File: src/rtl/lpf_channel_arbiter.sv
// Round-robin arbiter sharing one lpf_filter between NumCh sample streams.
// Optional WAIT watchdog (timeout_o) is built when LPF_ARB_TIMEOUT_EN is defined.
module lpf_channel_arbiter #(
  parameter int unsigned NumCh     = 4,
  parameter int unsigned Data_bits = 10,
  parameter int unsigned Timeout   = 32,
  localparam int unsigned ChW      = (NumCh > 1) ? $clog2(NumCh) : 1
) (
  input  logic                       clk_i,
  input  logic                       rst_ni,
  input  logic [NumCh*Data_bits-1:0] ch_data_i,
  input  logic [NumCh-1:0]           ch_valid_i,
  output logic [NumCh-1:0]           ch_ready_o,
  output logic [Data_bits-1:0]       flt_data_o,
  output logic                       flt_valid_o,
  input  logic [Data_bits-1:0]       flt_data_i,
  input  logic                       flt_valid_i,
  output logic [Data_bits-1:0]       res_data_o,
  output logic [ChW-1:0]             res_ch_o,
  output logic                       res_valid_o,
  output logic [NumCh-1:0]           ovf_o,
  input  logic                       ovf_clr_i,
  output logic                       busy_o
`ifdef LPF_ARB_TIMEOUT_EN
  ,
  output logic                       timeout_o
`endif
);

  if (NumCh < 2 || Timeout < 2) begin : g_param_check
    $error("lpf_channel_arbiter: NumCh and Timeout must both be >= 2");
  end

  typedef enum logic {
    ST_ARB,
    ST_WAIT
  } state_e;

  state_e               state_q, state_d;
  logic [Data_bits-1:0] hold_q [NumCh];
  logic [NumCh-1:0]     pending_q;
  logic [NumCh-1:0]     ovf_q;
  logic [ChW-1:0]       rr_q;
  logic [ChW-1:0]       cur_ch_q;
  logic [ChW-1:0]       grant;
  logic                 grant_found;
  logic                 ready_en_q;
  logic                 issue;
  logic                 resp;
  logic                 tmo;
  logic                 release_ch;

  // Ready is forced low until the first edge after reset release.
  assign ch_ready_o = ~pending_q & {NumCh{ready_en_q}};

  always_comb begin
    int unsigned idx;
    grant       = '0;
    grant_found = 1'b0;
    idx         = 0;
    for (int unsigned k = 1; k <= NumCh; k++) begin
      idx = (32'(rr_q) + k) % NumCh;
      if (!grant_found && pending_q[idx]) begin
        grant       = ChW'(idx);
        grant_found = 1'b1;
      end
    end
  end

`ifdef LPF_ARB_TIMEOUT_EN
  localparam int unsigned CntW = $clog2(Timeout + 1);
  logic [CntW-1:0] wait_cnt_q;
  logic            timeout_q;
  logic            cnt_hit;

  assign cnt_hit   = (wait_cnt_q == CntW'(Timeout - 1));
  assign timeout_o = timeout_q;

  always_ff @(posedge clk_i or negedge rst_ni) begin
    if (!rst_ni) begin
      wait_cnt_q <= '0;
      timeout_q  <= 1'b0;
    end else begin
      if (issue) begin
        wait_cnt_q <= '0;
      end else if (state_q == ST_WAIT) begin
        wait_cnt_q <= wait_cnt_q + 1'b1;
      end
      if (tmo) begin
        timeout_q <= 1'b1;
      end else if (ovf_clr_i) begin
        timeout_q <= 1'b0;
      end
    end
  end
`else
  logic cnt_hit;
  assign cnt_hit = 1'b0;
`endif

  always_comb begin
    state_d = state_q;
    issue   = 1'b0;
    resp    = 1'b0;
    tmo     = 1'b0;
    unique case (state_q)
      ST_ARB: begin
        if (grant_found) begin
          issue   = 1'b1;
          state_d = ST_WAIT;
        end
      end
      ST_WAIT: begin
        // A result arriving on the watchdog's final cycle takes precedence.
        if (flt_valid_i) begin
          resp    = 1'b1;
          state_d = ST_ARB;
        end else if (cnt_hit) begin
          tmo     = 1'b1;
          state_d = ST_ARB;
        end
      end
      default: state_d = ST_ARB;
    endcase
  end

  assign release_ch  = resp | tmo;
  assign flt_valid_o = issue;
  assign flt_data_o  = hold_q[(state_q == ST_WAIT) ? cur_ch_q : grant];
  assign busy_o      = (state_q == ST_WAIT);
  assign ovf_o       = ovf_q;

  always_ff @(posedge clk_i or negedge rst_ni) begin
    if (!rst_ni) begin
      state_q     <= ST_ARB;
      rr_q        <= ChW'(NumCh - 1);
      cur_ch_q    <= '0;
      ready_en_q  <= 1'b0;
      res_data_o  <= '0;
      res_ch_o    <= '0;
      res_valid_o <= 1'b0;
    end else begin
      state_q     <= state_d;
      ready_en_q  <= 1'b1;
      res_valid_o <= resp;
      if (issue) begin
        cur_ch_q <= grant;
      end
      if (release_ch) begin
        rr_q <= cur_ch_q;
      end
      if (resp) begin
        res_data_o <= flt_data_i;
        res_ch_o   <= cur_ch_q;
      end
    end
  end

  always_ff @(posedge clk_i or negedge rst_ni) begin
    if (!rst_ni) begin
      pending_q <= '0;
      ovf_q     <= '0;
      for (int unsigned i = 0; i < NumCh; i++) begin
        hold_q[i] <= '0;
      end
    end else begin
      for (int unsigned i = 0; i < NumCh; i++) begin
        if (release_ch && (cur_ch_q == ChW'(i))) begin
          pending_q[i] <= 1'b0;
        end else if (ch_valid_i[i] && ch_ready_o[i]) begin
          hold_q[i]    <= ch_data_i[i*Data_bits +: Data_bits];
          pending_q[i] <= 1'b1;
        end
        if (ch_valid_i[i] && pending_q[i]) begin
          ovf_q[i] <= 1'b1;
        end else if (ovf_clr_i) begin
          ovf_q[i] <= 1'b0;
        end
      end
    end
  end

endmodule

File: config.mk
export PLATFORM = asap7
export DESIGN_NAME = lpf_channel_arbiter
export DESIGN_NICKNAME = d
export VERILOG_FILES = /design/src/rtl/lpf_channel_arbiter.sv
export SDC_FILE = /design/constraint.sdc
export NUM_CORES = 1
export LEC_CHECK = 0
export ABC_AREA = 1
export ABC_CLOCK_PERIOD_IN_PS = 520
export BUFFER_PORTS_ARGS = -buffer_cell BUFx4_ASAP7_75t_R
export CAP_MARGIN = 25
export CORE_MARGIN = 0.75
export CORE_UTILIZATION = 35
export CORNER = BC
export DETAILED_ROUTE_END_ITERATION = 8
export PLACE_DENSITY_LB_ADDON = 0.3
export REMOVE_ABC_BUFFERS = 1
export SYNTH_ARGS = -nofsm -noshare
export SYNTH_HDL_FRONTEND = slang
export SYNTH_SLANG_ARGS = --single-unit
File: constraint.sdc
# times in ps, capacitances in fF
create_clock -name clk_i -period 520 [get_ports clk_i]
set_input_delay 52 -clock clk_i [delete_from_list [all_inputs] [get_ports clk_i]]
set_output_delay 52 -clock clk_i [all_outputs]
set_load 10 [all_outputs]
## Word level (Yosys, flattened, before mapping)

Index checks and enable logic that the tools add are counted.

| word-level totals | value |
|---|---|
| bits of input ports | 58 |
| logic and storage cells | 109 |
| output and inout bits | 33 |
| flip-flop bits (word level) | 67 |

| cells by class | value |
|---|---|
| order comparisons | 5 |
| eq/ne operators | 3 |
| add/subtract/negate cells | 4 |
| reductions and logical operators | 31 |
| muxes and demuxes | 39 |
| bitwise gates (word level) | 8 |

Operator list:

| kind | count |
|---|---|
| $mux 1 | 26 |
| $bmux 10 s2 | 1 |
| $mux 10 | 2 |
| $reduce_bool 2->1 | 8 |
| $logic_and 1x1->1 | 15 |
| $lt 2x3->1 const B | 4 |
| $mux 2 | 5 |
| $bmux 1 s2 | 4 |
| $reduce_and 2->1 | 4 |
| $not 1->1 | 5 |
| $add 2x1->2 const B | 2 |
| $add 2x2->2 const B | 2 |
| $and 4x4->4 | 1 |
| $eq 2x2->1 const B | 2 |
| $not 4->4 | 1 |
| $ge 3x3->1 const B | 1 |
| $logic_not 1->1 | 3 |
| $not 2->3 | 1 |
| $eq 2x1->1 const B | 1 |
| $logic_not 2->1 | 1 |
| $pmux 1 s2 | 1 |

## Depth between registers and ports, before layout

Gate-level depths: netlist of run 1.

| depth | value |
|---|---|
| word-level depth | 18 |
| gate-level depth with buffers | 13 |
| depth with buffers taken out | 11 |

## Worst setup path before layout of run 1

Ideal clock, no wire load.

| timing path | value |
|---|---|
| path kind | flip-flop to output port |
| start | register rr_q[0] |
| end | output flt_data_o[0] |
| data required time | 468.0 ps |
| cell stages (with the launch flop) | 13 |
| buffers on the path | 1 |
| data arrival time | 236.6 ps |
| path slack | 231.4 ps |
| cells stage by stage | DFFASRHQNx1 INVx4 NAND2x1 AOI21x1 NOR2x2 NOR2x1 NOR2x1 NOR2x1 OAI21x1 BUFx6f AOI21x1 OAI21x1 NAND2x2 |

| on the way | value |
|---|---|
| longest elaborated chain between the ends | 18 |
| elaborated cells on any way between the ends | 30 |
| those cells by class | add/sub: 4; mux: 19; bitwise: 1; reduce/logical: 6 |

Ends and longest elaborated chain:

| what | line | text |
|---|---|---|
| from (decl) | 43 | `logic [ChW-1:0] rr_q;` |
| from (signal assigned) | 136 | `rr_q <= ChW'(NumCh - 1);` |
| from (signal assigned) | 150 | `rr_q <= cur_ch_q;` |
| $add 2x1->2 | 62 | `idx = (32'(rr_q) + k) % NumCh;` |
| $bmux 1 s2 | 63 | `if (!grant_found && pending_q[idx]) begin` |
| $mux 1 (implied by the code) | 63 |  |
| $mux 1 | 63 |  |
| $logic_not 1->1 | 63 |  |
| $logic_and 1x1->1 | 63 |  |
| $mux 1 | 63 |  |
| $logic_not 1->1 | 63 |  |
| $logic_and 1x1->1 | 63 |  |
| $mux 1 | 63 |  |
| $logic_not 1->1 | 63 |  |
| $logic_and 1x1->1 | 63 |  |
| $mux 2 * | 63 |  |
| $mux 2 * | 129 | `assign flt_data_o = hold_q[(state_q == ST_WAIT) ? cur_ch_q : grant];` |
| $not 2->3 * | 129 |  |
| $bmux 10 s2 * | 129 |  |
| $mux 10 * (2 in series) | 129 |  |
| to (decl) | 14 | `output logic [Data_bits-1:0] flt_data_o,` |

Mark *: on every way between the ends. The rest lies on a longest branch, timed or not. The select of a mux whose other input is x is not followed.

## Worst setup path in the final report of run 1

Same ends and word-level chain as after synthesis.

==> run metrics, run 1 <==
Slew HR=40.3%; Longest Clk Path Bufs=2; post-synthesis async set-or-reset flop share=100%; Placed Instance Area=68.9 sq um; Top FF cell, synth=DFFASRHQNx1; Worst EP arrival=416 ps; I/O pin cnt=91; RSZ-0062 raised after global routing=no; setup tns final=0 ps; nets=588; HP Class=in2reg; largest area contributor in the netlist=DFFASRHQNx1; cell row count=46; die height=14.2 um; Iter 0 DRT Violations=91; Core Box Area=157 sq um; yosys warns=1; Final Max Tran Viols=0; DRC Markers=0; Finished Cell Area=70.6 sq um; crit-path max FO=21; htree depth=3; CTS Sinks=67; Num CTS Buffers=9; period utilization=approximately nine tenths; dpl ws=107 ps; ant diodes=0; max-cap check violation count=0; critical path's top delay family=compound AO/OA/AOI/OAI gates; I/O Buffers=90; Initial Util=35.7%; cells along the critical path=XOR2x2 -> INVx2 -> NAND2x2 -> NAND2x1 -> AOI21x1 -> NOR2x1 -> OAI21x1 -> AOI21x1 -> OAI21x1 -> NAND2x2 -> BUFx4; Avg WL per Cell=between 1.5 and 2 um; drt pass-1 iters=2; fillers=just over 800; Worst Setup Start Kind=flop; Routed WL=1150 um; CP max stage cell=DFFASRHQNx1; largest net degree at the start of global routing=68; main combinational cell family by area after synthesis=compound AO/OA/AOI/OAI gates; root buffer cell=BUFx4; post-synth cell types=25; setup slack, reg-to-reg=206 ps; post-synthesis xor/xnor area fraction=0.286%; adder and majority gate portion of the synthesized area=0%; CTS tree=built; CP Buf/Inv Count=2; Worst Skew=approximately 2.7 ps; post-synthesis simple-gate area fraction=21.4%; post-layout min period=468 ps; fraction of layout cells with a size suffix above 1=between 20% and 30%; setup ws final=51.6 ps; CTS Hold Bufs=0; die span in x=about 14 um; FMAX=between 2 and 2.5 GHz; Worst-path clk slew=17 ps; sequential fraction of the synthesis area=about 45%; top cells by area, synth=DFFASRHQNx1 45%, NOR2x1 10%, AO21x1 9.5%, AOI21x1 9.4%, OAI21x1 6.0%; Layout area overhead=26.1%; Cell Area, Synth=56.0 sq um; Overall Global Routing Usage=7.55%; vias in the first global route=between 3000 and 4000; Antenna Nets Post-Route=0; die area=200 sq um; Worst Tran Pin Value=approximately 190 ps; Post-DP HPWL=862 um; DR vias=roughly 3900; Post-CTS Repair Setup Buffers=0; PostCTS Resize Cnt=0; GPL Wtd Cong=0.562; compound-gate portion of the synthesized area=between 20% and 30%; vias per inst=6.24; syn_area_per_cell=0.147 sq um; final setup fails=0; final hold violations=0; synthesized flop and latch total=67; synthesized instance count=between 300 and 400; grt total ovfl=0; crit path kind=reg2out; CP peak stage delay=98 ps; Req. time, crit path=468 ps; outcome=finished clean; first-pass GRT wire length=1860 um; Crit. End Element=output port; Worst-Skew Late Latency=46 ps; Synth top area share=between 40% and 50%
-- state kept, by name (all words and copies together), names as in the netlist --
register     flops
rr_q             2
res_data_o      10
res_ch_o         2
cur_ch_q         2
pending_q        4
hold_q          40
res_valid_o      1
ready_en_q       1
busy_o           1
ovf_o            4
-- synth_stat cells (3+ instances only) --
library cell	instances
OAI21x1	29
AO21x1	61
DFFASRHQNx1	67
AND3x1	6
NAND3x1	4
INVx1	29
NOR2x1	64
INVx2	5
BUFx3	3
NAND2x2	18
AO22x1	4
AOI21x1	45
NAND2x1	16
BUFx2	13
NOR2x2	5
BUFx6f	4
-- routing by layer --
layer	wire length (um)	GRT usage, %	up-vias
M4	82	1.96	76
M2	450	17.2	2161
M5	71	3.78	0
M1	-	-	1475
M3	540	14.3	195
M6	0	0	0
M7	0	0	-
-- layout by cell type (no fill, tap or decap) --
| cell type | n |
|---|---|
| NAND3x2 | 1 |
| BUFx6f | 1 |
| AND2x2 | 1 |
| INVx2 | 5 |
| OR4x1 | 1 |
| NAND3x1 | 4 |
| NAND2x2 | 18 |
| NOR2x2 | 5 |
| BUFx8 | 2 |
| NOR2x1 | 64 |
| AOI21x1 | 45 |
| INVx3 | 2 |
| INVx4 | 1 |
| DFFASRHQNx1 | 67 |
| XOR2x2 | 1 |
| NAND2x1 | 16 |
| BUFx4 | 99 |
| AOI22x1 | 1 |
| OAI21x1 | 29 |
| AND3x1 | 6 |
| BUFx2 | 2 |
| BUFx12 | 1 |
| TIEHIx1 | 68 |
| AO22x1 | 4 |
| AO21x1 | 61 |
| INVx1 | 29 |
-- area by class of cell --
class | instances | area [sq um] | area share (%)
repair buffers | 91 | 9.33 | 13.2
tie cells | 68 | 2.97 | 4.21
flip-flops and latches | 67 | 25.4 | 36.0
multi-input cells | 257 | 26.8 | 37.9
well taps | 92 | 2.68 | 3.80
clock inverters | 1 | 0.0729 | 0.103
inverters | 36 | 1.72 | 2.44
clock buffers | 14 | 1.65 | 2.33
-- worst paths after layout --
kind                               from            end  cells past startpoint
max                             rr_q[0]  flt_data_o[0]                     11
min                        ch_data_i[8]     hold_q[38]                      2
max reg2reg                     rr_q[0]    cur_ch_q[0]                      8
min reg2reg                 cur_ch_q[0]    cur_ch_q[0]                      1
max in group asynchronous        rst_ni        rr_q[0]                      1
min in group asynchronous        rst_ni     hold_q[36]                      1
-- stage by stage --
step                      util [%]  cells  hold WS (ps)
after global routing          45.0    626          18.8
after CTS                     45.0    626          20.6
final                         45.0    626          22.1
after detailed placement      43.9    611          45.9
after global placement        43.8    610          45.4
after floorplan                  -    428          26.2
-- logic make-up (layout without fill, tap and decap cells) --
group           count (synthesis)  count (layout)
compound gates                140             140
xor+xnor                        1               1
buf+inv                        57             142
flops                          67              67
other cells                     1              68
simple gates                  116             116
Power of run 1 is not shown: default switching activity piles up to over one toggle a cycle in this logic, so the estimate is an artifact.
==> inputs of run 2 (changes only) <==
Settings changed: BUFFER_PORTS_ARGS -buffer_cell BUFx4_ASAP7_75t_R to default, DONT_BUFFER_PORTS from default to 1.
==> run metrics, run 2 (synthesis gave the netlist of run 1 again) <==
htree depth=3 (unchanged); DR WL M4=103 um (+26%); Worst EP arrival=395 ps (-21 ps); cell row count=46 (unchanged); RSZ-0062 raised after global routing=no; R2R Path Start=rr_q[0]; Longest Clk Path Bufs=2 (unchanged); I/O pin cnt=91 (unchanged); Antenna Nets Post-Route=0 (unchanged); final setup fails=0 (unchanged); drt pass-1 iters=4 (+2); Crit Reg-Reg Endpoint=cur_ch_q[1]; Final Max Tran Viols=0 (unchanged); Core Box Area=157 sq um (unchanged); Worst-Skew Late Latency=47 ps (about the same); Layout area overhead=11.2%; vias per inst=6.63 (+6.2%); R2R cell count=7 (-1); WL M3=516 um (-4.4%); Crit. End Element=output port; Num CTS Buffers=9 (unchanged); setup slack, reg-to-reg=242 ps (+37 ps); largest net degree at the start of global routing=68 (unchanged); Post-DP HPWL=837 um (-2.9%); commonest non-fill, non-tap cell in the layout=TIEHIx1; DR vias=3593 (-8.0%); Initial Util=35.7% (unchanged); vias in the first global route=3432 (-8.1%); setup tns final=0 ps (unchanged); Overall Global Routing Usage=7.40% (-0.15 points); I/O Buffers=0 (-100%); Worst Hold Depth=1 (-1); HP Class=in2reg; FMAX=2.24 GHz (+4.8%); top flop regs=hold_q x40, res_data_o x10; crit path kind=reg2out; die span in x=14.2 um (unchanged); outcome=finished clean; die area=200 sq um (unchanged); period utilization=86.0% (-4.1 points); max FFs per register=40 (unchanged); CTS Sinks=67 (unchanged); WL M2=441 um (-2.0%); DRC Markers=0 (unchanged); ant diodes=0 (unchanged); Avg WL per Cell=2.13 um (+16%); fillers=787 (-3.0%); Routed WL=1150 um (+0.79%); Worst Tran Pin Value=194 ps (+2.75 ps); Req. time, crit path=468 ps (about the same); crit-path max FO=20 (-4.8%); max-cap check violation count=0 (unchanged); Worst Setup Start Kind=flop; post-layout min period=447 ps (-21.3 ps); final hold violations=0 (unchanged); Hold Path Sink=hold_q[29]; Slew HR=39.5% (-0.86 points); fraction of layout cells with a size suffix above 1=12.2% (-14 points); GPL Wtd Cong=0.563 (+0.23%); Worst Skew=2.59 ps (-0.112 ps); nets=503 (-14%); Biggest register=hold_q; root buffer cell=BUFx4; grt total ovfl=0 (unchanged); Worst-path clk slew=17 ps (about the same); die height=14.2 um (unchanged); commonest non-fill, non-tap cells in the layout=68 x TIEHIx1, 67 x DFFASRHQNx1, 64 x NOR2x1; CTS tree=built; crit path from=rr_q[0]; first-pass GRT wire length=1780 um (-4.1%); Iter 0 DRT Violations=71 (-22%); hold path start=ch_data_i[19]
-- run 2: changes by cell type in the layout (fill, tap and decap cells not counted), sizes merged --
cell | previous run | this run
BUF | 105 | 21
-- run 2: area by class of cell --
type / instances / area [sq um] / area share (%)
timing repair buffer: 6 / 1.02 / 1.64
tap: 92 / 2.68 / 4.31
clock inverter: 1 / 0.0729 / 0.117
tie: 68 / 2.97 / 4.78
clock buffer: 15 / 1.62 / 2.60
inverter: 36 / 1.72 / 2.76
sequential: 67 / 25.4 / 40.8
multi-input combinational: 257 / 26.8 / 43.0
-- run 2: layer usage --
metal  track usage [%]  up-vias  share of wire (%)
M1                   -     1306                  -
M2                16.4     2020                 38
M3                13.3      190                 45
M4                2.63       77                8.9
M5                4.52        0                8.1
M6                   0        0                  0
M7                   0        -                  0
-- run 2: metrics by stage --
step / std cells / area [sq um] / hold slack [ps] / setup slack, ps / utilization, %
floorplan: 428 / 56.9 / 26.2 / 147 / -
global placement: 521 / 59.7 / 36.9 / 121 / 38.0
detailed placement: 522 / 59.8 / 36.5 / 126 / 38.1
CTS: 539 / 61.6 / 2.46 / 73.6 / 39.2
global route: 542 / 62.3 / 0.741 / 56.3 / 39.7
finish: 542 / 62.3 / 3.58 / 72.9 / 39.7
-- run 2: how the worst max path moves through the flow --
stage,to,cells after the start
2_1_floorplan,flt_data_o[0],10
3_3_place_gp,flt_data_o[1],11
3_5_place_dp,flt_data_o[6],11
4_1_cts,flt_data_o[6],11
5_1_grt,flt_data_o[5],11
6_report,flt_data_o[6],11
-- run 2: repair_timing --
item	CTS	global route
endpoints found under the hold margin	67	4
hold buffers	1	1
setup buffers	0	0
gates resized for setup	0	0
-- run 2: worst max-delay path, stage by stage, from the launching register on --
cell         delay [ps]
DFFASRHQNx1          98
INVx4                30
NAND2x2              16
AOI21x1              17
INVx2                12
NAND2x2              12
OAI21x1              12
NAND2x1               9
NAND3x1              74
AOI21x1              18
OAI21x1              19
NAND2x2              18
Power of run 2 is left out for the same reason.
==> inputs of run 3 (changes only) <==
--- a/constraint.sdc
+++ b/constraint.sdc
@@ -3,3 +3,3 @@
 set_input_delay 52 -clock clk_i [delete_from_list [all_inputs] [get_ports clk_i]]
 set_output_delay 52 -clock clk_i [all_outputs]
-set_load 10 [all_outputs]
+set_load 2 [all_outputs]
==> run metrics, run 3 (synthesis gave the netlist of run 1 again) <==
outcome=finished clean; Antenna Nets Post-Route=0 (unchanged); commonest non-fill, non-tap cells in the layout=68 x TIEHIx1, 67 x DFFASRHQNx1, 64 x NOR2x1; htree depth=3 (unchanged); fraction of layout cells with a size suffix above 1=11.2% (-0.99 points); HP Class=in2reg; GPL Wtd Cong=0.562 (-0.27%); die span in x=14.2 um (unchanged); Worst-Skew Late Latency=46 ps (about the same); CTS Sinks=67 (unchanged); cell row count=46 (unchanged); Req. time, crit path=468 ps (about the same); dpl ws=131 ps (+5.06 ps); Worst Tran Pin Value=186 ps (-7.59 ps); drt pass-1 iters=3 (-1); Longest Clk Path Bufs=2 (unchanged); Crit. End Element=output port; Worst EP arrival=389 ps (-6 ps); Post-DP HPWL=816 um (-2.5%); crit path kind=reg2out; root buffer cell=BUFx4; commonest non-fill, non-tap cell in the layout=TIEHIx1; final setup fails=0 (unchanged); FMAX=2.27 GHz (+1.4%); Worst Setup Start Kind=flop; crit-path max FO=21 (+5.0%); largest net degree at the start of global routing=68 (unchanged); Routed WL=1100 um (-4.3%); grt total ovfl=0 (unchanged); Final Max Tran Viols=0 (unchanged); PostCTS Resize Cnt=0 (unchanged); Layout area overhead=10.4%; Initial Util=35.7% (unchanged); max FFs per register=40 (unchanged); DRC Markers=0 (unchanged); I/O Buffers=0 (unchanged); I/O pin cnt=91 (unchanged); nets=500 (-0.60%); vias per inst=6.42 (-3.2%); DR WL M4=106 um (+2.9%); WL M2=415 um (-5.9%); first-pass GRT wire length=1720 um (-3.3%); die height=14.2 um (unchanged); Worst Skew=2.84 ps (+0.243 ps); die area=200 sq um (unchanged); Biggest register=hold_q; leakage=around 26 nW; period utilization=84.8% (-1.2 points); WL M3=491 um (-4.8%); setup ws final=79.3 ps (+6.37 ps); ant diodes=0 (unchanged); final hold violations=0 (unchanged); Iter 0 DRT Violations=22 (-69%); Num CTS Buffers=9 (unchanged); Pwr Density=21800 nW/um^2; Core Box Area=157 sq um (unchanged); top flop regs=hold_q x40, res_data_o x10; RSZ-0062 raised after global routing=no; Avg WL per Cell=2.06 um (-3.4%); DR vias=3446 (-4.1%); Slew HR=41.8% (+2.4 points); vias in the first global route=3362 (-2.0%); VDD IR max=4.67 mV; CTS tree=built; Overall Global Routing Usage=7.10% (-0.30 points); setup tns final=0 ps (unchanged); Worst-path clk slew=16 ps (about the same); post-layout min period=441 ps (-6.37 ps); max-cap check violation count=0 (unchanged)
## run 3: changes by cell type in the layout (fill, tap and decap cells not counted)
cell	change
BUFx12	+1
BUFx16f	-1
BUFx2	-4
BUFx3	-1
## run 3: power breakdown
group          switching (mW)  internal [mW]
clock network          0.0670         0.0789
registers               0.103          0.329
logic                   0.489          0.278
total                   0.660          0.686
## run 3: path summary, 6_finish.rpt
check / startpoint / to / slack [ps] / cells after the start
worst max-delay path: rr_q[0] / flt_data_o[4] / 79 / 11
worst min-delay path: ch_data_i[4] / hold_q[34] / 4 / 1
worst max register to register: rr_q[0] / cur_ch_q[0] / 201 / 9
worst min register to register: cur_ch_q[0] / cur_ch_q[0] / 46 / 1
max in group asynchronous: rst_ni / rr_q[1] / 415 / 2
min in group asynchronous: rst_ni / hold_q[37] / 25 / 1
## run 3: cell type report
cell class	count	area [sq um]
Fill cell	788	95.1
Multi-Input combinational cell	257	26.8
Sequential cell	67	25.4
Tie cell	68	2.97
Tap cell	92	2.68
Inverter	36	1.72
Clock buffer	13	1.63
Timing Repair Buffer	3	0.539
Clock inverter	1	0.0729
## run 3: critical path: stages, from the launching register on
cell,delay (ps)
DFFASRHQNx1,97
INVx4,30
NAND2x1,22
AOI21x1,15
NOR2x2,16
NOR2x1,12
NOR2x1,10
NOR2x1,9
OAI21x1,74
AOI21x1,18
OAI21x1,20
NAND2x2,10
## run 3: repair_timing
item	CTS	global route
setup buffers	0	0
hold endpoints to repair	67	0
hold buffers	1	0
## run 3: metrics by stage
step	utilization (%)	instance area (sq um)	hold WS [ps]	power (mW)	instances
2_1_floorplan	-	56.9	26.2	1.12	428
5_1_grt	39.4	61.8	0.440	1.40	537
3_5_place_dp	38.1	59.7	36.1	1.21	521
4_1_cts	39.2	61.5	2.45	1.36	536
3_3_place_gp	38.0	59.6	36.3	1.20	520
6_report	39.4	61.8	4.47	1.35	537
## run 3: layer usage
| layer | GRT usage [%] | share of wire [%] | up-vias |
|---|---|---|---|
| M7 | 0 | 0 | - |
| M6 | 0 | 0 | 0 |
| M5 | 4.16 | 8.2 | 0 |
| M4 | 3.30 | 9.6 | 81 |
| M3 | 12.8 | 44 | 161 |
| M2 | 15.1 | 38 | 1906 |
| M1 | - | - | 1298 |
(Power assumes the default switching activity.)
